--- src/rtl/rom_byte_loader_if.sv ---
// Byte-stream input and ROM write-port bundle for rom_byte_loader.
// The slave modport is the loader side. The master modport is the feeder/ROM side.
interface rom_byte_loader_if #(
  parameter int ADDR_WIDTH = 14
);
  logic                  in_valid;
  logic                  in_ready;
  logic [7:0]            in_data;
  logic                  in_last;
  logic                  write_en;
  logic [ADDR_WIDTH-1:0] write_addr;
  logic [15:0]           write_data;

  modport master (
    output in_valid, in_data, in_last,
    input  in_ready, write_en, write_addr, write_data
  );

  modport slave (
    input  in_valid, in_data, in_last,
    output in_ready, write_en, write_addr, write_data
  );
endinterface

--- src/rtl/rom_byte_loader.sv ---
// Packs a little-endian byte stream into 16-bit ROM words written from address 0.
// Once the stream ends, it can optionally pad the rest of the ROM with the erased value.
module rom_byte_loader #(
  parameter int          ADDR_WIDTH  = 14,
  parameter bit          FILL_ENABLE = 1'b1,
  parameter logic [15:0] FILL_WORD   = 16'hFFFF
) (
  input  logic                clk,
  input  logic                reset,
  input  logic                start,
  rom_byte_loader_if.slave    bus,
  output logic                busy,
  output logic                done,
  output logic                overflow,
  output logic [ADDR_WIDTH:0] word_count
);
  typedef enum logic [1:0] {IDLE, LOAD, FILL, DONE} state_t;

  localparam logic [ADDR_WIDTH-1:0] LAST_ADDR = '1;

  state_t                r_state;
  logic [ADDR_WIDTH-1:0] r_addr;
  logic [7:0]            r_held;
  logic                  r_phase;
  logic                  r_in_ready;
  logic                  r_write_en;
  logic [ADDR_WIDTH-1:0] r_write_addr;
  logic [15:0]           r_write_data;
  logic                  r_busy;
  logic                  r_done;
  logic                  r_overflow;
  logic [ADDR_WIDTH:0]   r_word_count;

  logic        w_accept;
  logic        w_full;
  logic        w_emit;
  logic        w_full_after;
  logic [15:0] w_word;

  assign w_accept     = (r_state == LOAD) && bus.in_valid && r_in_ready;
  assign w_full       = r_word_count[ADDR_WIDTH];
  // A word is produced on every odd byte, and also on an even-phase last byte (padded).
  assign w_emit       = w_accept && !w_full && (r_phase || bus.in_last);
  assign w_full_after = w_emit && (r_word_count == {1'b0, LAST_ADDR});
  assign w_word       = r_phase ? {bus.in_data, r_held} : {FILL_WORD[15:8], bus.in_data};

  always_ff @(posedge clk) begin
    if (reset) begin
      r_state      <= IDLE;
      r_addr       <= '0;
      r_held       <= '0;
      r_phase      <= 1'b0;
      r_in_ready   <= 1'b0;
      r_write_en   <= 1'b0;
      r_write_addr <= '0;
      r_write_data <= '0;
      r_busy       <= 1'b0;
      r_done       <= 1'b0;
      r_overflow   <= 1'b0;
      r_word_count <= '0;
    end else begin
      r_write_en <= 1'b0;
      if (start) begin
        r_state      <= LOAD;
        r_addr       <= '0;
        r_word_count <= '0;
        r_overflow   <= 1'b0;
        r_phase      <= 1'b0;
        r_in_ready   <= 1'b1;
        r_busy       <= 1'b1;
        r_done       <= 1'b0;
      end else begin
        case (r_state)
          IDLE: begin
            r_in_ready <= 1'b0;
          end
          LOAD: begin
            if (w_accept) begin
              if (w_emit) begin
                r_write_en   <= 1'b1;
                r_write_addr <= r_addr;
                r_write_data <= w_word;
                r_addr       <= r_addr + 1'b1;
                r_word_count <= r_word_count + 1'b1;
              end
              if (w_full) begin
                r_overflow <= 1'b1;
              end
              if (!w_full && !r_phase) begin
                r_held <= bus.in_data;
              end
              r_phase <= bus.in_last ? 1'b0 : ~r_phase;
              if (bus.in_last) begin
                r_in_ready <= 1'b0;
                if (FILL_ENABLE && !w_full && !w_full_after) begin
                  r_state <= FILL;
                end else begin
                  r_state <= DONE;
                  r_busy  <= 1'b0;
                  // With a write still in flight, done waits one cycle (set from DONE).
                  r_done  <= !w_emit;
                end
              end
            end
          end
          FILL: begin
            r_write_en   <= 1'b1;
            r_write_addr <= r_addr;
            r_write_data <= FILL_WORD;
            r_addr       <= r_addr + 1'b1;
            if (r_addr == LAST_ADDR) begin
              r_state <= DONE;
              r_busy  <= 1'b0;
            end
          end
          DONE: begin
            r_done <= 1'b1;
          end
          default: begin
            r_state <= IDLE;
          end
        endcase
      end
    end
  end

  assign bus.in_ready   = r_in_ready;
  assign bus.write_en   = r_write_en;
  assign bus.write_addr = r_write_addr;
  assign bus.write_data = r_write_data;
  assign busy           = r_busy;
  assign done           = r_done;
  assign overflow       = r_overflow;
  assign word_count     = r_word_count;
endmodule
--- src/flat_wrapper.sv ---
// flat-port wrapper written by rule: the top's interface ports become plain ports
module rom_byte_loader_flat 
#(
  parameter int          ADDR_WIDTH  = 14,
  parameter bit          FILL_ENABLE = 1'b1,
  parameter logic [15:0] FILL_WORD   = 16'hFFFF
)
  (clk, reset, start, busy, done, overflow, word_count, bus_in_valid, bus_in_data, bus_in_last, bus_in_ready, bus_write_en, bus_write_addr, bus_write_data);
  rom_byte_loader_if #(.ADDR_WIDTH(ADDR_WIDTH)) bus_i ();
  input  logic clk;
  input  logic reset;
  input  logic start;
  output logic busy;
  output logic done;
  output logic overflow;
  output logic [ADDR_WIDTH:0] word_count;
  input wire logic [$bits(bus_i.in_valid)-1:0] bus_in_valid;
  input wire logic [$bits(bus_i.in_data)-1:0] bus_in_data;
  input wire logic [$bits(bus_i.in_last)-1:0] bus_in_last;
  output wire logic [$bits(bus_i.in_ready)-1:0] bus_in_ready;
  output wire logic [$bits(bus_i.write_en)-1:0] bus_write_en;
  output wire logic [$bits(bus_i.write_addr)-1:0] bus_write_addr;
  output wire logic [$bits(bus_i.write_data)-1:0] bus_write_data;
  assign bus_i.in_valid = bus_in_valid;
  assign bus_i.in_data = bus_in_data;
  assign bus_i.in_last = bus_in_last;
  assign bus_in_ready = bus_i.in_ready;
  assign bus_write_en = bus_i.write_en;
  assign bus_write_addr = bus_i.write_addr;
  assign bus_write_data = bus_i.write_data;
  rom_byte_loader #(.ADDR_WIDTH(ADDR_WIDTH), .FILL_ENABLE(FILL_ENABLE), .FILL_WORD(FILL_WORD)) u_core (.clk(clk), .reset(reset), .start(start), .bus(bus_i), .busy(busy), .done(done), .overflow(overflow), .word_count(word_count));
endmodule
--- config.mk ---
export PLATFORM = asap7
export DESIGN_NAME = rom_byte_loader_flat
export DESIGN_NICKNAME = d
export VERILOG_FILES = /design/src/rtl/rom_byte_loader_if.sv /design/src/rtl/rom_byte_loader.sv /design/src/flat_wrapper.sv
export SDC_FILE = /design/constraint.sdc
export NUM_CORES = 1
export LEC_CHECK = 0
export BUFFER_PORTS_ARGS = -buffer_cell BUFx4_ASAP7_75t_R
export CORE_MARGIN = 1
export CORE_UTILIZATION = 57
export CORNER = TC
export CTS_CLUSTER_SIZE = 40
export DETAILED_ROUTE_END_ITERATION = 8
export PLACE_DENSITY = 0.82
export SYNTH_ARGS = -nofsm -noshare
export SYNTH_HDL_FRONTEND = slang
export SYNTH_SLANG_ARGS = --single-unit
--- constraint.sdc ---
# times in ps, capacitances in fF
create_clock -name clk -period 341 [get_ports clk]
set_input_delay 51.15 -clock clk [delete_from_list [all_inputs] [get_ports clk]]
set_output_delay 51.15 -clock clk [all_outputs]
set_load 10 [all_outputs]
--- asap7_excerpts/config.mk ---
# From asap7/config.mk (excerpt)
# A value set with ?= is a default, which the design's own settings replace.
export DONT_USE_CELLS          = *x1p*_ASAP7* *xp*_ASAP7*
export DONT_USE_CELLS          += SDF* ICG*
export MIN_ROUTING_LAYER       ?= M2
export MIN_CLK_ROUTING_LAYER   ?= M4
export MAX_ROUTING_LAYER       ?= M7
--- asap7_excerpts/tech.lef ---
# From asap7/lef/asap7_tech_1x_201209.lef (excerpt)
LAYER M2
  TYPE ROUTING ;
  DIRECTION HORIZONTAL ;
  WIDTH 0.018 ;
  PITCH 0.045 0.036 ;
END M2
LAYER M3
  TYPE ROUTING ;
  DIRECTION VERTICAL ;
  PITCH 0.036 ;
  WIDTH 0.018 ;
END M3
LAYER M4
  TYPE ROUTING ;
  DIRECTION HORIZONTAL ;
  PITCH 0.048 ;
  WIDTH 0.024 ;
END M4
LAYER M5
  TYPE ROUTING ;
  DIRECTION VERTICAL ;
  PITCH 0.048 ;
  WIDTH 0.024 ;
END M5
LAYER M6
  TYPE ROUTING ;
  DIRECTION HORIZONTAL ;
  PITCH 0.064 ;
  WIDTH 0.032 ;
END M6
LAYER M7
  TYPE ROUTING ;
  DIRECTION VERTICAL ;
  PITCH 0.064 ;
  WIDTH 0.032 ;
  TYPE ROUTING ;
  DIRECTION VERTICAL ;
END M7
# From asap7/lef/asap7sc7p5t_28_R_1x_220121a.lef (excerpt)
SITE asap7sc7p5t
  CLASS CORE ;
  SIZE 0.054 BY 0.270 ;
END asap7sc7p5t
--- asap7_excerpts/setRC.tcl ---
# From asap7/setRC.tcl (excerpt)
# Resistance in kohm and capacitance in fF, per um of wire. Final timing uses extracted values instead.
set_layer_rc -layer M2 -resistance 4.62311E-02 -capacitance 1.84542E-01
set_layer_rc -layer M3 -resistance 3.63251E-02 -capacitance 1.53955E-01
set_layer_rc -layer M4 -resistance 2.03083E-02 -capacitance 1.89434E-01
set_layer_rc -layer M5 -resistance 1.93005E-02 -capacitance 1.71593E-01
set_layer_rc -layer M6 -resistance 1.18619E-02 -capacitance 1.76146E-01
set_layer_rc -layer M7 -resistance 1.25311E-02 -capacitance 1.47030E-01
set_wire_rc -signal -resistance 3.23151E-02 -capacitance 1.73323E-01
set_wire_rc -clock -resistance 5.13971E-02 -capacitance 1.44549E-01
--- asap7_excerpts/cells.lib ---
/* An excerpt, not the whole library; the values are those that the flow read. It holds, for a
   selection of cell families, the type with the most instances after synthesis of the first run.
   Some cells of the worst setup path after synthesis of the first run are included. Delay tables
   are given for some arcs of that path. Further tables are examples, with their first few index
   points only. Units and nominal conditions, the same in each file, are given once. Other cells,
   attributes and tables are omitted. */
/* asap7/lib/NLDM/asap7sc7p5t_INVBUF_RVT_TT_nldm_220122.lib.gz */
library (asap7sc7p5t_INVBUF_RVT_TT_nldm_211120) {
  delay_model : table_lookup;
  capacitive_load_unit (1,ff);
  leakage_power_unit : "1pW";
  time_unit : "1ps";
  voltage_unit : "1V";
  nom_temperature : 25;
  nom_voltage : 0.7;
  operating_conditions (PVT_0P7V_25C) {
    process : 1;
    temperature : 25;
    voltage : 0.7;
  }
  lu_table_template (delay_template_7x7_x1) {
    variable_1 : input_net_transition;
    variable_2 : total_output_net_capacitance;
  }
  cell (INVx1_ASAP7_75t_R) {
    area : 0.04374;
    leakage_power () {
      value : 51.1588;
    }
    pin (Y) {
      direction : output;
      function : "!A";
      max_capacitance : 46.08;
      timing () {
        related_pin : "A";
        timing_sense : negative_unate;
        timing_type : combinational;
        cell_rise (delay_template_7x7_x1) {
          index_1 ("5, 10, 20, 40, 80, 160, 320");
          index_2 ("0.72, 1.44, 2.88, 5.76, 11.52, 23.04, 46.08");
          values ( \
            "6.90715, 9.84125, 15.5755, 26.9756, 49.6911, 95.0852, 185.841", \
            "8.69936, 11.6159, 17.3129, 28.738, 51.4415, 96.774, 187.526", \
            "11.5932, 15.2686, 21.1646, 32.4575, 55.0418, 100.506, 191.151", \
            "15.6899, 20.6986, 28.2361, 39.9619, 62.513, 107.798, 198.791", \
            "21.0838, 28.1233, 38.7407, 54.3196, 77.9532, 123.03, 213.516", \
            "28.5652, 38.3047, 53.061, 74.7708, 106.1, 154.007, 243.749", \
            "38.8422, 52.0426, 72.259, 102.852, 146.785, 210.057, 305.864" \
          );
        }
      }
    }
    pin (A) {
      direction : input;
      capacitance : 0.619928;
    }
  }
}
/* asap7/lib/NLDM/asap7sc7p5t_OA_RVT_TT_nldm_211120.lib.gz */
library (asap7sc7p5t_OA_RVT_TT_nldm_211120) {
  lu_table_template (delay_template_7x7_x1) {
    variable_1 : input_net_transition;
    variable_2 : total_output_net_capacitance;
  }
  cell (OA31x2_ASAP7_75t_R) {
    area : 0.2187;
    pin (Y) {
      direction : output;
      function : "(A1 * B1) + (A2 * B1) + (A3 * B1)";
      max_capacitance : 92.16;
      timing () {
        related_pin : "A1";
        timing_sense : positive_unate;
        timing_type : combinational;
        cell_rise (delay_template_7x7_x1) {
          index_1 ("5, 10, 20, 40, 80, 160, 320");
          index_2 ("1.44, 2.88, 5.76, 11.52, 23.04, 46.08, 92.16");
          values ( \
            "27.7144, 31.7288, 38.4731, 50.5846, 73.7354, 119.524, 210.814", \
            "29.1432, 33.15, 39.908, 52.0268, 75.1708, 120.955, 212.251", \
            "32.2112, 36.2225, 42.9794, 55.0856, 78.2454, 124.036, 215.332", \
            "38.744, 42.7384, 49.4317, 61.4898, 84.6528, 130.454, 221.752", \
            "48.8589, 52.9174, 59.7729, 71.9929, 95.2222, 141.029, 232.328", \
            "63.0515, 67.3763, 74.3398, 86.5753, 109.792, 155.932, 247.204", \
            "82.9776, 87.7641, 95.0835, 107.47, 130.645, 176.516, 268.648" \
          );
        }
      }
    }
    pin (A1) {
      direction : input;
      capacitance : 0.881756;
    }
    pin (A2) {
      direction : input;
      capacitance : 0.886317;
    }
    pin (A3) {
      direction : input;
      capacitance : 1.06364;
    }
    pin (B1) {
      direction : input;
      capacitance : 0.5018;
    }
  }
}
/* asap7/lib/NLDM/asap7sc7p5t_SEQ_RVT_TT_nldm_220123.lib */
library (asap7sc7p5t_SEQ_RVT_TT_nldm_220123) {
  power_lut_template (passive_power_template_7x1) {
    variable_1 : input_transition_time;
  }
  cell (DFFHQNx1_ASAP7_75t_R) {
    area : 0.2916;
    leakage_power () {
      value : 229.737;
    }
    pin (QN) {
      direction : output;
      function : "IQN";
      max_capacitance : 46.08;
    }
    pin (CLK) {
      direction : input;
      capacitance : 0.474736;
      internal_power () {
        when : "(!D * !QN)";
        fall_power (passive_power_template_7x1) {
          index_1 ("5, 10");
          values ( \
            "0.573837, 0.570405" \
          );
        }
      }
    }
    pin (D) {
      direction : input;
      capacitance : 0.558822;
    }
    ff (IQN,IQNN) {
      clocked_on : "CLK";
      next_state : "!D";
    }
  }
}
/* asap7/lib/NLDM/asap7sc7p5t_SIMPLE_RVT_TT_nldm_211120.lib.gz */
library (asap7sc7p5t_SIMPLE_RVT_TT_nldm_211120) {
  lu_table_template (delay_template_7x7_x1) {
    variable_1 : input_net_transition;
    variable_2 : total_output_net_capacitance;
  }
  power_lut_template (power_template_7x7_x1) {
    variable_1 : input_transition_time;
    variable_2 : total_output_net_capacitance;
  }
  cell (NAND2x1_ASAP7_75t_R) {
    area : 0.08748;
    leakage_power () {
      value : 91.2355;
    }
    pin (Y) {
      direction : output;
      function : "(!A) + (!B)";
      max_capacitance : 46.08;
      timing () {
        related_pin : "B";
        timing_sense : negative_unate;
        timing_type : combinational;
        cell_rise (delay_template_7x7_x1) {
          index_1 ("5, 10, 20, 40, 80, 160, 320");
          index_2 ("0.72, 1.44, 2.88, 5.76, 11.52, 23.04, 46.08");
          values ( \
            "8.419, 11.4826, 17.3441, 28.825, 51.5979, 97.0323, 187.847", \
            "10.162, 13.1686, 19.0423, 30.5922, 53.3917, 98.8044, 189.635", \
            "13.3084, 16.7799, 22.6515, 34.1504, 57.0868, 102.469, 193.251", \
            "17.7759, 22.5123, 29.8862, 41.8162, 64.6018, 110.272, 200.694", \
            "24.1527, 30.6965, 40.686, 55.8825, 79.3889, 124.63, 215.237", \
            "33.4962, 42.2914, 56.0224, 77.1194, 108.249, 155.287, 246.146", \
            "47.5216, 58.9688, 78.0247, 106.629, 149.89, 212.137, 307.112" \
          );
        }
      }
      internal_power () {
        related_pin : "B";
        rise_power (power_template_7x7_x1) {
          index_1 ("5, 10");
          index_2 ("0.72, 1.44");
          values ( \
            "0.193895, 0.201608", \
            "0.186267, 0.19231" \
          );
        }
      }
    }
    pin (A) {
      direction : input;
      capacitance : 0.990183;
    }
    pin (B) {
      direction : input;
      capacitance : 0.990331;
    }
  }
}
* Word-level counts from Yosys, hierarchy flattened
Cells that the tools add are included.
** Storage, ports and cells
- Flip-flop bits (word level) :: 75
- Input port bits :: 13
- Output and inout bits :: 50
- Logic and storage cells :: 94
** Cells by class
- Add/subtract/negate cells :: 2
- Eq/ne operators :: 14
- Mux-type cells :: 34
- Bitwise logic cells :: 2
- Reductions and logical operators :: 29
** Operator list (count)
- $mux 14 :: 4
- $pmux 14 s2 :: 2
- $mux 16 :: 3
- $pmux 16 s2 :: 1
- $reduce_and 4->1 :: 5
- $mux 1 :: 16
- $add 15x1->15 const B :: 1
- $eq 15x14->1 const B :: 1
- $add 14x1->14 const B :: 1
- $eq 14x14->1 const B :: 1
- $reduce_and 3->1 :: 4
- $pmux 1 s2 :: 4
- $logic_and 1x1->1 :: 7
- $mux 2 :: 3
- $ne 2x1->1 const B :: 3
- $ne 3x2->1 const B :: 2
- $ne 3x3->1 const B :: 2
- $reduce_bool 3->1 :: 2
- $reduce_and 5->1 :: 1
- $eq 2x2->1 const B :: 2
- $logic_not 1->1 :: 4
- $ne 2x2->1 const B :: 2
- $pmux 2 s2 :: 1
- $reduce_bool 2->1 :: 2
- other kinds (6) :: 7

* Longest topological paths before layout
Gate-level depths: netlist of the first run.
- Depth in word-level cells :: 13
- Gate-level depth with buffers :: 8
- Gate-level depth less buffers :: 6

* Worst setup path before layout of the first run
OpenSTA, ideal clock, no wires.
- Path type :: flip-flop to flip-flop
- Start point :: register u_core.r_word_count[14], in the netlist u_core.word_count[14]
- End point :: register u_core.r_write_addr[1], in the netlist u_core.bus.write_addr[1]
- Library setup time :: 20.5 ps
- Arrival :: 300.3 ps
- Data required time :: 320.5 ps
- Setup slack :: 20.2 ps
- Cell stages (with the launch flop) :: 7
- Path buffers :: 1
- Cells stage by stage :: DFFHQNx1 -> INVx1 -> OA31x2 -> NOR2x1 -> BUFx2 -> NAND2x1 -> OA211x2
** Between the ends
- Word-level cells in the longest chain between the ends :: 5
** RTL lines
- from (decl) :: line rom_byte_loader.sv:32 : logic [ADDR_WIDTH:0] r_word_count;
- from (signal assigned) :: line rom_byte_loader.sv:84 : r_word_count <= r_word_count + 1'b1;
- $logic_not 1->1 :: line rom_byte_loader.sv:43 : assign w_emit = w_accept && !w_full && (r_phase || bus.in_last);
- $logic_and 1x1->1 (2 in a row) :: line rom_byte_loader.sv:43
- $ne 2x1->1 (no line)
- $reduce_and 4->1 (no line)
- to (signal assigned) :: line rom_byte_loader.sv:81 : r_write_addr <= r_addr;
- to (signal assigned) :: line rom_byte_loader.sv:108 : r_write_addr <= r_addr;
- to (decl) :: line rom_byte_loader.sv:27 : logic [ADDR_WIDTH-1:0] r_write_addr;
No other way between the ends.
A chain may end at the register's enable or synchronous reset.

* Worst setup path in the final report of the first run
- Start point :: register u_core.r_state[0]
- End point :: register u_core.r_write_addr[1], in the netlist u_core.bus.write_addr[1]
** Between the ends
- Word-level cells in the longest chain between the ends :: 7
- Elaborated cells between the ends (all ways) :: 11
- Those cells by class :: eq/ne: 4; mux: 1; reduce/logical: 6
** RTL lines
- from (decl) :: line rom_byte_loader.sv:21 : state_t r_state;
- from (signal assigned) :: line rom_byte_loader.sv:49 : r_state <= IDLE;
- from (signal assigned) :: line rom_byte_loader.sv:64 : r_state <= LOAD;
- from (signal assigned) :: line rom_byte_loader.sv:96 : r_state <= FILL;
- $eq 2x1->1 :: line rom_byte_loader.sv:40, rom_byte_loader.sv:73
- $logic_and 1x1->1 (2 in a row) :: line rom_byte_loader.sv:40 : assign w_accept = (r_state == LOAD) && bus.in_valid && r_in_ready;
- $logic_and 1x1->1 (2 in a row) :: line rom_byte_loader.sv:43
- $ne 2x1->1 (no line)
- $reduce_and 4->1 (no line)
Parallel ways exist; a longest one is shown, timed or not.

* The excerpt's cells in the synthesized netlist of the first run
** Instances and area
- DFFHQNx1 :: count 75, area 21.870 µm²
- INVx1 :: count 57, area 2.493 µm²
- NAND2x1 :: count 41, area 3.587 µm²
- OA31x2 :: count 1, area 0.219 µm²
- types not in the excerpt (24) :: count 200, area 21.228 µm²
- total :: count 374, area 49.397 µm²

* Cell delays on the worst setup path before layout of the first run
OpenSTA, ideal clock, no wires.
** Start of the path
- Path type :: flip-flop to flip-flop
- Launch clock arrival :: 0.0 ps
** Arcs
- DFFHQNx1 :: pins CLK->QN, transitions rise->fall, slew at the input 0.0 ps, fanout 4, load capacitance 2.72 fF, arc delay 56.3 ps, arrival at the output 56.3 ps
- INVx1 :: pins A->Y, transitions fall->rise, slew at the input 33.8 ps, fanout 6, load capacitance 13.01 fF, arc delay 66.1 ps, arrival at the output 122.3 ps
- OA31x2 :: pins A1->Y, transitions rise->rise, slew at the input 116.1 ps, fanout 8, load capacitance 4.70 fF, arc delay 63.8 ps, arrival at the output 186.1 ps
- NOR2x1 :: pins B->Y, transitions rise->fall, slew at the input 29.0 ps, fanout 8, load capacitance 4.48 fF, arc delay 28.1 ps, arrival at the output 214.3 ps
- BUFx2 :: pins A->Y, transitions fall->fall, slew at the input 38.4 ps, fanout 10, load capacitance 9.00 fF, arc delay 43.6 ps, arrival at the output 257.9 ps
- NAND2x1 :: pins B->Y, transitions fall->rise, slew at the input 34.6 ps, fanout 1, load capacitance 0.39 fF, arc delay 14.6 ps, arrival at the output 272.5 ps
- OA211x2 :: pins B->Y, transitions rise->rise, slew at the input 19.2 ps, fanout 1, load capacitance 0.56 fF, arc delay 27.8 ps, arrival at the output 300.3 ps
** At the end point
- Arrival :: 300.3 ps
- Data required time :: 320.5 ps
- Setup slack :: 20.2 ps

==> summary.md, run 1 <==
| Metric | Value |
|---|---|
| Final ANT Viol Nets | 0 |
| P_sw | 0.120 mW |
| Antenna Cells | 0 |
| Syn Area/Cell | around 0.13 µm² |
| Hold Buf Count CTS | 0 |
| Wire per inst | 1.62 µm |
| Int Pwr | 0.312 mW |
| Required @ worst endpoint | 395 ps |
| Fillcell total | 450 |
| Clock Sinks | 75 |
| First-pass GRT wire length | around 1.4 mm |
| Pleak | ~62 nW |
| Detailed placer's ending HPWL | 634 µm |
| Post-Synthesis Cells | 374 |
| DR DRC count | 0 |
| DIE HEIGHT | 11.3 µm |
| Vias/cell | 6.56 |
| Final GP Congestion | 0.534 |
| Nets | between 400 and 500 |
| Slew headroom | 43.7% |
| Pwr/cell area | approximately 7300 mW/mm² |
| Status | finished, final reports clean |
| Via count | 3385 |
| Max Fanout on Critical Path | 31 |
| Unrepaired setup endpoints after global routing | no |
| Area leader, netlist | DFFHQNx1 |
| Place WS | 23.3 ps |
| Placed insts | 501 |
| CP Launch Point | u_core.r_state[0]$_SDFFE_PP0P_ |
| Setup WS post-layout | 23.2 ps |
| Least-Margin Pin Slew | around 180 ps |
| Worst R2R Setup Slack | between 20 and 25 ps |
| Count leader, synth | DFFHQNx1 |
| Syn nets | 387 |
| Clock Tree Buf Depth | 2 |
| Worst reg-to-reg path cell count | 7 |
| Final setup vio count | 0 |
| Maxcap violations | 0 |
| Area contributors post-synth | DFFHQNx1 (44%), NAND2x1 (7.3%), OA211x2 (6.4%), INVx1 (5.0%), OAI21x1 (4.5%) |
| Post-CTS Setup Inserts | 0 |
| Worst IR Drop VDD | 2.80 mV |
| Top-area cell type share of the netlist area | about 44% |
| Layout cell share with drive strength beyond 1 | 39.7% |
| Async SR Flop Fraction | 0% |
| RR Startpoint | u_core.r_state[0]$_SDFFE_PP0P_ |
| Iteration-0 DRC Markers | about 110 |
| Ports | 63 |
| Die area | 128 µm² |
| Final worst path period share | 93.2% |
| RR Endpoint | u_core.bus.write_addr[1]$_SDFFE_PP0P_ |
| Row count | 34 |
| Slew Limit Fails | 0 |
| Count of cell types in the netlist | 28 |
| Largest net degree at the start of global routing | 33 |
| Worst skew pair latency | 67 ps |
| First-pass detailed-route iteration total | 4 |
| WP data arrival | about 370 ps |
| Num CTS Buffers | 9 |
| Top FF cell, synth | DFFHQNx1 |
| Worst hold margin | 8.73 ps |
| Crit end category | flop |
| Resized cells post-CTS | 0 |
| Starting density of the core | a little under 60% |
| CP Class | flop to flop |
| Final Critical Period | roughly 320 ps |
| CTS tree | done |
| Startpoint Class | flop |
| Skew final | 6.70 ps |
| Hold Path Class | primary input to flop |
| Area of the core | 84.8 µm² |
| Sequential share of power | 61.0% |
| Worst-path clk slew | 38 ps |
| H-tree depth | 3 |
| Vias in the first global route | 3256 |
| Post-synthesis cell area | 49.4 µm² |
| Fin. Hold Viols | 0 |
| Switching Share | 27.8% |
| Area Overhead vs Synth | 19.2% |
| DIE WIDTH | 11.3 µm |
| Combinational Power Share | just under 9% |
| # port buffers | 62 |
| Part of the power in the clock network | 30.3% |
| Max Fclk | approximately 3.1 GHz |
| CTS Root Cell | BUFx2 |
| Syn. warnings | 1 |
| Final TNS setup | 0 ps |
| Synth Register Bits | 75 |
| Top post-synthesis cells by count | DFFHQNx1 (75), INVx1 (57), NAND2x1 (41) |
| Congestion Overflow GR | 0 |
| Critical Path Sink | u_core.bus.write_addr[1]$_SDFFE_PP0P_ |
| Power Total | 0.432 mW |
| GRT Total Usage | approximately 8.3% |
| Sequential share of the synthesized area | 44.3% |
| DRT Wirelength | 836 µm |
| Non-Filler Instances | about 520 |
layer usage:
layer  wire length [µm]  vias up  part of all wire, %  global-route usage (%)
M3                  390      170                   47                    15.8
M5                   42        0                  5.0                    3.40
M4                   74       51                  8.9                    3.34
M2                  328     1774                   39                    18.6
M1                    -     1390                    -                       -
M6                    0        0                    0                       0
M7                    0        -                    0                       0
flip-flops by register name, summed over array words and instances (netlist names), 2 cells and up:
name                   flops
u_core.bus.write_data     16
u_core.r_state             2
u_core.r_addr             14
u_core.word_count         15
u_core.r_held              8
u_core.bus.write_addr     14
power groups by stage:
| stage | Clock (mW) | Sequential (mW) | Combinational, mW |
|---|---|---|---|
| floorplan | 0 | 0.276 | 0.0270 |
| global placement | 0 | 0.276 | 0.0372 |
| detailed placement | 0 | 0.276 | 0.0375 |
| CTS | 0.132 | 0.264 | 0.0375 |
| global route | 0.140 | 0.264 | 0.0388 |
| finish | 0.131 | 0.264 | 0.0374 |
layout by cell type (no fill, tap or decap), drive strengths merged, types with 4 or more instances in the layout:
| cell | synthesis | layout |
|---|---|---|
| XOR2 | 4 | 4 |
| INV | 58 | 64 |
| NAND2 | 41 | 41 |
| OA21 | 18 | 18 |
| NOR2 | 6 | 6 |
| BUF | 21 | 89 |
| AND3 | 23 | 23 |
| OA211 | 27 | 27 |
| DFFHQN | 75 | 75 |
| XNOR2 | 7 | 7 |
| OR4 | 15 | 15 |
| OR2 | 9 | 9 |
| AND2 | 16 | 16 |
| AOI211 | 9 | 9 |
| OR5 | 8 | 8 |
| OAI21 | 19 | 19 |
| OR3 | 11 | 11 |
worst max-delay path: stages, from the launching register on:
cell and delay, ps:
DFFHQNx1 63, BUFx3 29, NAND2x1 38, OA31x2 63
NOR2x1 25, BUFx6f 34, NAND2x1 17, OA211x2 29
cell families after synthesis:
group / synth area share (%)
AOI/OAI and AO/OA: 19.4
xor gates and xnor gates: 3.60
buffers and inverters: 8.50
DFF: 44.3
and+or+nand+nor: 24.2
stage by stage:
stage | util, % | instance area, µm²
final | 69.4 | 58.9
after detailed placement | 68.1 | 57.7
after global routing | 69.4 | 58.9
after CTS | 69.4 | 58.9
after floorplan | - | 49.4
after global placement | 68.1 | 57.7
worst min path at each step:
| stage | start | to | slack [ps] | depth (start not counted) |
|---|---|---|---|---|
| final | reset | u_core.bus.write_data[7]$_SDFFE_PP0P_ | 9 | 2 |
| after CTS | reset | u_core.bus.write_data[7]$_SDFFE_PP0P_ | 7 | 2 |
| after detailed placement | u_core.bus.write_data[7]$_SDFFE_PP0P_ | u_core.bus.write_data[7]$_SDFFE_PP0P_ | 59 | 1 |
| after global placement | u_core.bus.write_data[7]$_SDFFE_PP0P_ | u_core.bus.write_data[7]$_SDFFE_PP0P_ | 58 | 1 |
| after global routing | bus_in_data[6] | u_core.bus.write_data[14]$_SDFFE_PP0P_ | 2 | 2 |
| after floorplan | u_core.bus.write_data[0]$_SDFFE_PP0P_ | u_core.bus.write_data[0]$_SDFFE_PP0P_ | 56 | 1 |
layout make-up:
cell class / count / area [µm²] / share of cell area (%)
Multi-Input combinational cell: 220 / 23.3 / 39.6
Sequential cell: 75 / 21.9 / 37.2
Timing Repair Buffer: 80 / 7.96 / 13.5
Inverter: 58 / 2.55 / 4.33
Tap cell: 68 / 1.98 / 3.37
Clock buffer: 9 / 0.656 / 1.11
Clock inverter: 6 / 0.510 / 0.867
(Power assumes the default switching activity.)
==> run 2, diff against run 1 <==
- CELL_PAD_IN_SITES_DETAIL_PLACEMENT: not set -> 1
- CELL_PAD_IN_SITES_GLOBAL_PLACEMENT: not set -> 1
- CORE_UTILIZATION: 57 -> 45
- PLACE_DENSITY: 0.82 -> not set
- PLACE_DENSITY_LB_ADDON: not set -> 0.1
==> summary.md, run 2 (synthesized netlist as in run 1, its figures left out) <==
| Metric | Value |
|---|---|
| Status | finished, final reports clean (unchanged) |
| Area of the core | 107 µm² (was 84.8 µm²) |
| Startpoint Class | flop (unchanged) |
| GR Util M3 | 15.9% (was 15.8%) |
| DIE WIDTH | 12.5 µm (was 11.3 µm) |
| Congestion Overflow GR | 0 (unchanged) |
| H-tree depth | 3 (unchanged) |
| Number of flip-flops in the largest register | 16 (unchanged) |
| Routing usage on M2 | 16.7% (was 18.6%) |
| P_sw | 0.117 mW (was 0.120 mW) |
| Vias/cell | 6.45 (was 6.56) |
| Required @ worst endpoint | 394 ps (was 395 ps) |
| Hold Path Class | primary input to flop (unchanged) |
| Worst-path clk slew | 40 ps (was 38 ps) |
| Post-CTS Setup Inserts | 0 (unchanged) |
| Final GP Congestion | 0.501 (was 0.534) |
| M4 Usage GRT | 3.06% (was 3.34%) |
| Combinational Power Share | 8.1% (was 8.7%) |
| Via count | 3416 (was 3385) |
| DR DRC count | 0 (unchanged) |
| Crit end category | flop (unchanged) |
| Starting density of the core | 46.2% (was 58.3%) |
| Hold Buf Count CTS | 0 (unchanged) |
| Slowest cell on crit path | DFFHQNx1 (unchanged) |
| Num CTS Buffers | 9 (unchanged) |
| Ports | 63 (unchanged) |
| Clock Sinks | 75 (unchanged) |
| Final Critical Period | 317 ps (was 318 ps) |
| Worst skew pair latency | 66 ps (was 67 ps) |
| Skew final | 6.71 ps (was 6.70 ps) |
| First-pass detailed-route iteration total | 3 (was 4) |
| Final ANT Viol Nets | 0 (unchanged) |
| Worst hold margin | 7.28 ps (was 8.73 ps) |
| Int Pwr | 0.358 mW (was 0.312 mW) |
| Max Fanout on Critical Path | 13 (was 31) |
| Sequential share of power | 55.6% (was 61.0%) |
| Final worst path period share | 92.9% (was 93.2%) |
| WP data arrival | 369 ps (was 372 ps) |
| Layout cell share with drive strength beyond 1 | 40.5% (was 39.7%) |
| Iteration-0 DRC Markers | 86 (was 105) |
| Maxcap violations | 0 (unchanged) |
| Critical-path cell list | INVx2, OR4x1, OA31x2, OR5x1, XOR2x2, AND2x2 (was BUFx3, NAND2x1, OA31x2, NOR2x1, BUFx6f, NAND2x1, OA211x2) |
| Pleak | 63.9 nW (was 61.9 nW) |
| Commonest non-fill, non-tap cell in the layout | DFFHQNx1 (unchanged) |
| Wire per inst | 1.80 µm (was 1.62 µm) |
| Worst path max stage delay | 70 ps (was 63 ps) |
| Max Fclk | 3.16 GHz (was 3.15 GHz) |
| First-pass GRT wire length | 1.56 mm (was 1.38 mm) |
| Slew headroom | 77.0% (was 43.7%) |
| Fillcell total | 763 (was 450) |
| Power Total | 0.475 mW (was 0.432 mW) |
| Vias in the first global route | 3477 (was 3256) |
| Row count | 38 (was 34) |
| Detailed placer's ending HPWL | 727 µm (was 634 µm) |
| Area Overhead vs Synth | 21.9% (was 19.2%) |
| Unrepaired setup endpoints after global routing | no (unchanged) |
| Die area | 156 µm² (was 128 µm²) |
| GRT Total Usage | 7.86% (was 8.35%) |
| Critical path buffers and inverters | 1 (was 2) |
| Nets | 462 (was 457) |
| Slew Limit Fails | 0 (unchanged) |
| DRT Wirelength | 953 µm (was 836 µm) |
| Resized cells post-CTS | 0 (unchanged) |
| Switching Share | 24.6% (was 27.8%) |
| Antenna Cells | 0 (unchanged) |
| Worst IR Drop VDD | 3.03 mV (was 2.80 mV) |
| Pwr/cell area | 7890 mW/mm² (was 7350 mW/mm²) |
| CTS Root Cell | BUFx2 (unchanged) |
| # port buffers | 62 (unchanged) |
| Part of the power in the clock network | 36.3% (was 30.3%) |
| Final setup vio count | 0 (unchanged) |
| Largest net degree at the start of global routing | 27 (was 33) |
| Dpl cell area | 58.5 µm² (was 57.7 µm²) |
| Delay-heaviest family, CP | simple AND/OR/NAND/NOR gates (was compound AO/OA/AOI/OAI gates) |
| CTS tree | done (unchanged) |
| Top Usage Layer GRT | M2 (unchanged) |
| CP Class | flop to flop (unchanged) |
| Clock Tree Buf Depth | 2 (unchanged) |
| Final TNS setup | 0 ps (unchanged) |
| DIE HEIGHT | 12.5 µm (was 11.3 µm) |
| Fin. Hold Viols | 0 (unchanged) |
| Most frequent cells in the layout | DFFHQNx1 (75), BUFx4 (62), INVx1 (57), NAND2x1 (41), OA211x2 (27) (unchanged) |
| Design area | 60.2 µm² (was 58.9 µm²) |
| Least-Margin Pin Slew | 73.6 ps (was 180 ps) |
-- run 2: cell count changes in the layout (fill, tap and decap cells not counted), sizes merged --
cell / previous run / this run
BUF: 89 / 100
INV: 64 / 59
-- run 2: routing by layer --
| layer | wire, µm | part of all wire (%) |
|---|---|---|
| M6 | 0 | 0 |
| M2 | 395 | 41 |
| M7 | 0 | 0 |
| M3 | 466 | 49 |
| M4 | 58 | 6.1 |
| M5 | 32 | 3.4 |
-- run 2: layout make-up --
| type | instances | area, µm² | area share (%) |
|---|---|---|---|
| Clock buffer | 15 | 1.62 | 2.69 |
| Clock inverter | 1 | 0.102 | 0.170 |
| Inverter | 58 | 2.55 | 4.24 |
| Multi-Input combinational cell | 220 | 23.3 | 38.8 |
| Sequential cell | 75 | 21.9 | 36.3 |
| Tap cell | 76 | 2.22 | 3.68 |
| Timing Repair Buffer | 85 | 8.51 | 14.1 |
-- run 2: path summary, 6_finish.rpt --
path                                          from                                     to  slack, ps  depth (start not counted)
max                 u_core.r_state[1]$_SDFFE_PP0P_          u_core.r_addr[9]$_SDFFE_PP0P_         24                          6
min                                          reset  u_core.bus.write_data[1]$_SDFFE_PP0P_          7                          2
max reg2reg         u_core.r_state[1]$_SDFFE_PP0P_          u_core.r_addr[9]$_SDFFE_PP0P_         24                          6
min reg2reg  u_core.bus.write_data[0]$_SDFFE_PP0P_  u_core.bus.write_data[0]$_SDFFE_PP0P_         57                          1
-- run 2: worst register-to-register path, delay by kind of cell (launching register included) --
| family | cells | stage delay [ps] |
|---|---|---|
| XOR/XNOR | 1 | 37 |
| buffers and inverters | 1 | 17 |
| flip-flops | 1 | 70 |
| AND/OR/NAND/NOR | 3 | 131 |
| AO/OA/AOI/OAI | 1 | 49 |
-- run 2: stage by stage --
stage	util, %	std cells	setup WS, ps
CTS	56.3	530	25.2
floorplan	-	374	20.2
finish	56.3	530	24.3
global placement	54.7	514	26.3
detailed placement	54.7	514	22.9
global route	56.3	530	15.3
-- run 2: power by group through the flow --
stage                     Combinational, mW  Clock (mW)  Sequential (mW)
final                                0.0385       0.173            0.264
after CTS                            0.0388       0.175            0.264
after floorplan                      0.0270           0            0.276
after detailed placement             0.0387           0            0.276
after global placement               0.0384           0            0.276
after global routing                 0.0403       0.183            0.264
==> run 3, diff against run 2 <==
- CORE_UTILIZATION: 45 -> 40
- clock period: 341 -> 280 ps (I/O delays scaled with it)
==> summary.md, run 3 (synthesized netlist as in run 1, its figures left out) <==
| Metric | Value |
|---|---|
| Most frequent cells in the layout | DFFHQNx1 (75), BUFx4 (71), INVx1 (56), BUFx3 (50), NAND2x1 (40) (was DFFHQNx1 (75), BUFx4 (62), INVx1 (57), NAND2x1 (41), OA211x2 (27)) |
| Hold Path Class | primary input to flop (unchanged) |
| Worst hold path cell count | 2 (unchanged) |
| Max Fclk | 3.38 GHz (was 3.16 GHz) |
| Antenna Cells | 0 (unchanged) |
| RR Endpoint | u_core.r_addr[13]$_SDFFE_PP0P_ (was u_core.r_addr[9]$_SDFFE_PP0P_) |
| Wire length on M4 | 51 µm (was 58 µm) |
| Final GP Congestion | 0.513 (was 0.501) |
| Max Fanout on Critical Path | 4 (was 13) |
| Largest net degree at the start of global routing | 33 (was 27) |
| Num CTS Buffers | 9 (unchanged) |
| Worst skew pair latency | 63 ps (was 66 ps) |
| Clock Tree Buf Depth | 2 (unchanged) |
| M2 WL | 440 µm (was 395 µm) |
| H-tree depth | 3 (unchanged) |
| CP Class | flop to flop (unchanged) |
| Row count | 40 (was 38) |
| Congestion Overflow GR | 0 (unchanged) |
| Slew headroom | 70.9% (was 77.0%) |
| CTS tree | done (unchanged) |
| Dpl cell area | 60.9 µm² (was 58.5 µm²) |
| Pleak | 72.6 nW (was 63.9 nW) |
| GRT Total Usage | 7.09% (was 7.86%) |
| Worst IR Drop VDD | 5.20 mV (was 3.03 mV) |
| Setup WS post-layout | -15.9 ps (was 24.3 ps) |
| DIE HEIGHT | 13.1 µm (was 12.5 µm) |
| Layout cell share with drive strength beyond 1 | 45.7% (was 40.5%) |
| Vias in the first global route | 3477 (unchanged) |
| First-pass detailed-route iteration total | 3 (unchanged) |
| Final worst path period share | 106% (was 92.9%) |
| Worst reg-to-reg path cell count | 6 (unchanged) |
| Hold_sp | reset (unchanged) |
| Final setup vio count | 8 (was 0) |
| Design area | 64.0 µm² (was 60.2 µm²) |
| Failing checks | negative setup slack |
| Ports | 63 (unchanged) |
| Slowest cell on crit path | DFFHQNx1 (unchanged) |
| Hold Buf Count CTS | 0 (unchanged) |
| Worst path most repeated cell | OR4x1 |
| Hold endpoint | u_core.bus.write_data[2]$_SDFFE_PP0P_ (was u_core.bus.write_data[1]$_SDFFE_PP0P_) |
| Final Critical Period | 296 ps (was 317 ps) |
| # port buffers | 62 (unchanged) |
| RR Startpoint | u_core.r_addr[4]$_SDFFE_PP0P_ (was u_core.r_state[1]$_SDFFE_PP0P_) |
| Clock Sinks | 75 (unchanged) |
| Maxcap violations | 0 (unchanged) |
| Area Overhead vs Synth | 29.5% (was 21.9%) |
| Unrepaired setup endpoints after global routing | yes (was no) |
| Least-Margin Pin Slew | 93.3 ps (was 73.6 ps) |
| Starting density of the core | 41.3% (was 46.2%) |
| Crit end category | flop (unchanged) |
| M3 WL | 434 µm (was 466 µm) |
| Vias/cell | 6.15 (was 6.45) |
| DR DRC count | 0 (unchanged) |
| Die area | 172 µm² (was 156 µm²) |
| Commonest non-fill, non-tap cell in the layout | DFFHQNx1 (unchanged) |
| Power Total | 0.572 mW (was 0.475 mW) |
| Via count | 3506 (was 3416) |
| Nets | 498 (was 462) |
| Fin. Hold Viols | 0 (unchanged) |
| Required @ worst endpoint | 332 ps (was 394 ps) |
| Skew final | 3.95 ps (was 6.71 ps) |
| Worst-path clk slew | 24 ps (was 40 ps) |
| DRT Wirelength | 972 µm (was 953 µm) |
| Worst path max stage delay | 57 ps (was 70 ps) |
| Pwr/cell area | 8950 mW/mm² (was 7890 mW/mm²) |
| Detailed placer's ending HPWL | 735 µm (was 727 µm) |
| Slew Limit Fails | 0 (unchanged) |
| Worst R2R Setup Slack | -16 ps (was 24 ps) |
| Final ANT Viol Nets | 0 (unchanged) |
| Critical-path cell list | OR4x1, OR5x1, OR4x1, OR3x1, XOR2x2, AND2x2 (was INVx2, OR4x1, OA31x2, OR5x1, XOR2x2, AND2x2) |
| Area of the core | 120 µm² (was 107 µm²) |
| Wire per inst | 1.71 µm (was 1.80 µm) |
| Startpoint Class | flop (unchanged) |
| Status | finished, violations left (was finished, final reports clean) |
| Number of flip-flops in the largest register | 16 (unchanged) |
| First-pass GRT wire length | 1.63 mm (was 1.56 mm) |
| DIE WIDTH | 13.1 µm (was 12.5 µm) |
| CTS Root Cell | BUFx4 (was BUFx2) |
| Iteration-0 DRC Markers | 65 (was 86) |
| WP data arrival | 347 ps (was 369 ps) |
## run 3: cell types whose count changed in the layout (fill, tap and decap cells not counted), moves of 2 or more
| cell | previous run | this run |
|---|---|---|
| BUFx10 | 3 | 1 |
| BUFx2 | 9 | 4 |
| BUFx3 | 20 | 50 |
| BUFx4 | 62 | 71 |
| BUFx4f | 3 | 1 |
| BUFx6f | 3 | 8 |
## run 3: worst max-delay path by stage
stage / from / end / slack, ps / cells after the start
2_1_floorplan: u_core.r_state[0]$_SDFFE_PP0P_ / u_core.word_count[6]$_SDFFE_PP0P_ / -26 / 6
3_3_place_gp: bus_in_valid / u_core.r_addr[4]$_SDFFE_PP0P_ / -13 / 8
3_5_place_dp: bus_in_valid / u_core.r_addr[4]$_SDFFE_PP0P_ / -18 / 8
4_1_cts: u_core.r_addr[4]$_SDFFE_PP0P_ / u_core.r_addr[13]$_SDFFE_PP0P_ / -16 / 6
5_1_grt: u_core.r_addr[4]$_SDFFE_PP0P_ / u_core.r_addr[13]$_SDFFE_PP0P_ / -22 / 6
6_report: u_core.r_addr[4]$_SDFFE_PP0P_ / u_core.r_addr[13]$_SDFFE_PP0P_ / -16 / 6
## run 3: critical path: cells and delay by family (launching register included)
family	cells	cell delay [ps]
xor gates and xnor gates	1	35
DFF	1	57
and+or+nand+nor	5	192
## run 3: stage by stage
stage | utilization (%) | setup WS [ps] | TNS [ps] | hold slack (ps) | instances
6_report | 53.5 | -15.9 | -59.4 | 5.33 | 570
5_1_grt | 53.5 | -22.3 | -125 | 1.86 | 570
4_1_cts | 52.7 | -15.8 | -56.2 | 3.74 | 563
3_5_place_dp | 50.9 | -17.9 | -264 | 58.6 | 543
3_3_place_gp | 50.9 | -12.8 | -206 | 58.6 | 543
2_1_floorplan | - | -25.7 | -664 | 52.7 | 374
## run 3: layout make-up
| type | count | area, µm² |
|---|---|---|
| fill | 855 | 55.6 |
| multi-input combinational | 220 | 23.5 |
| sequential | 75 | 21.9 |
| inverter | 58 | 2.57 |
| tap | 80 | 2.33 |
| clock buffer | 15 | 1.53 |
| clock inverter | 1 | 0.0729 |
| timing repair buffer | 121 | 12.1 |
## run 3: timing repair
item,in CTS,in global routing
gates resized for setup,5,8
setup endpoints to repair,20,31
setup buffers,4,7
pin swaps,11,21
## run 3: per-layer routing
metal  global-route usage [%]  vias up
M7                          0        -
M6                          0        0
M5                       3.45        2
M4                       2.21       48
M3                       12.7      125
M2                       16.6     1858
M1                          -     1473
## run 3: where the power goes
part	switching, mW	leakage (nW)	total, mW	internal, mW
clock network	0.105	1.87	0.200	0.0944
registers	0.00198	16.5	0.322	0.320
logic	0.0293	54.3	0.0507	0.0214
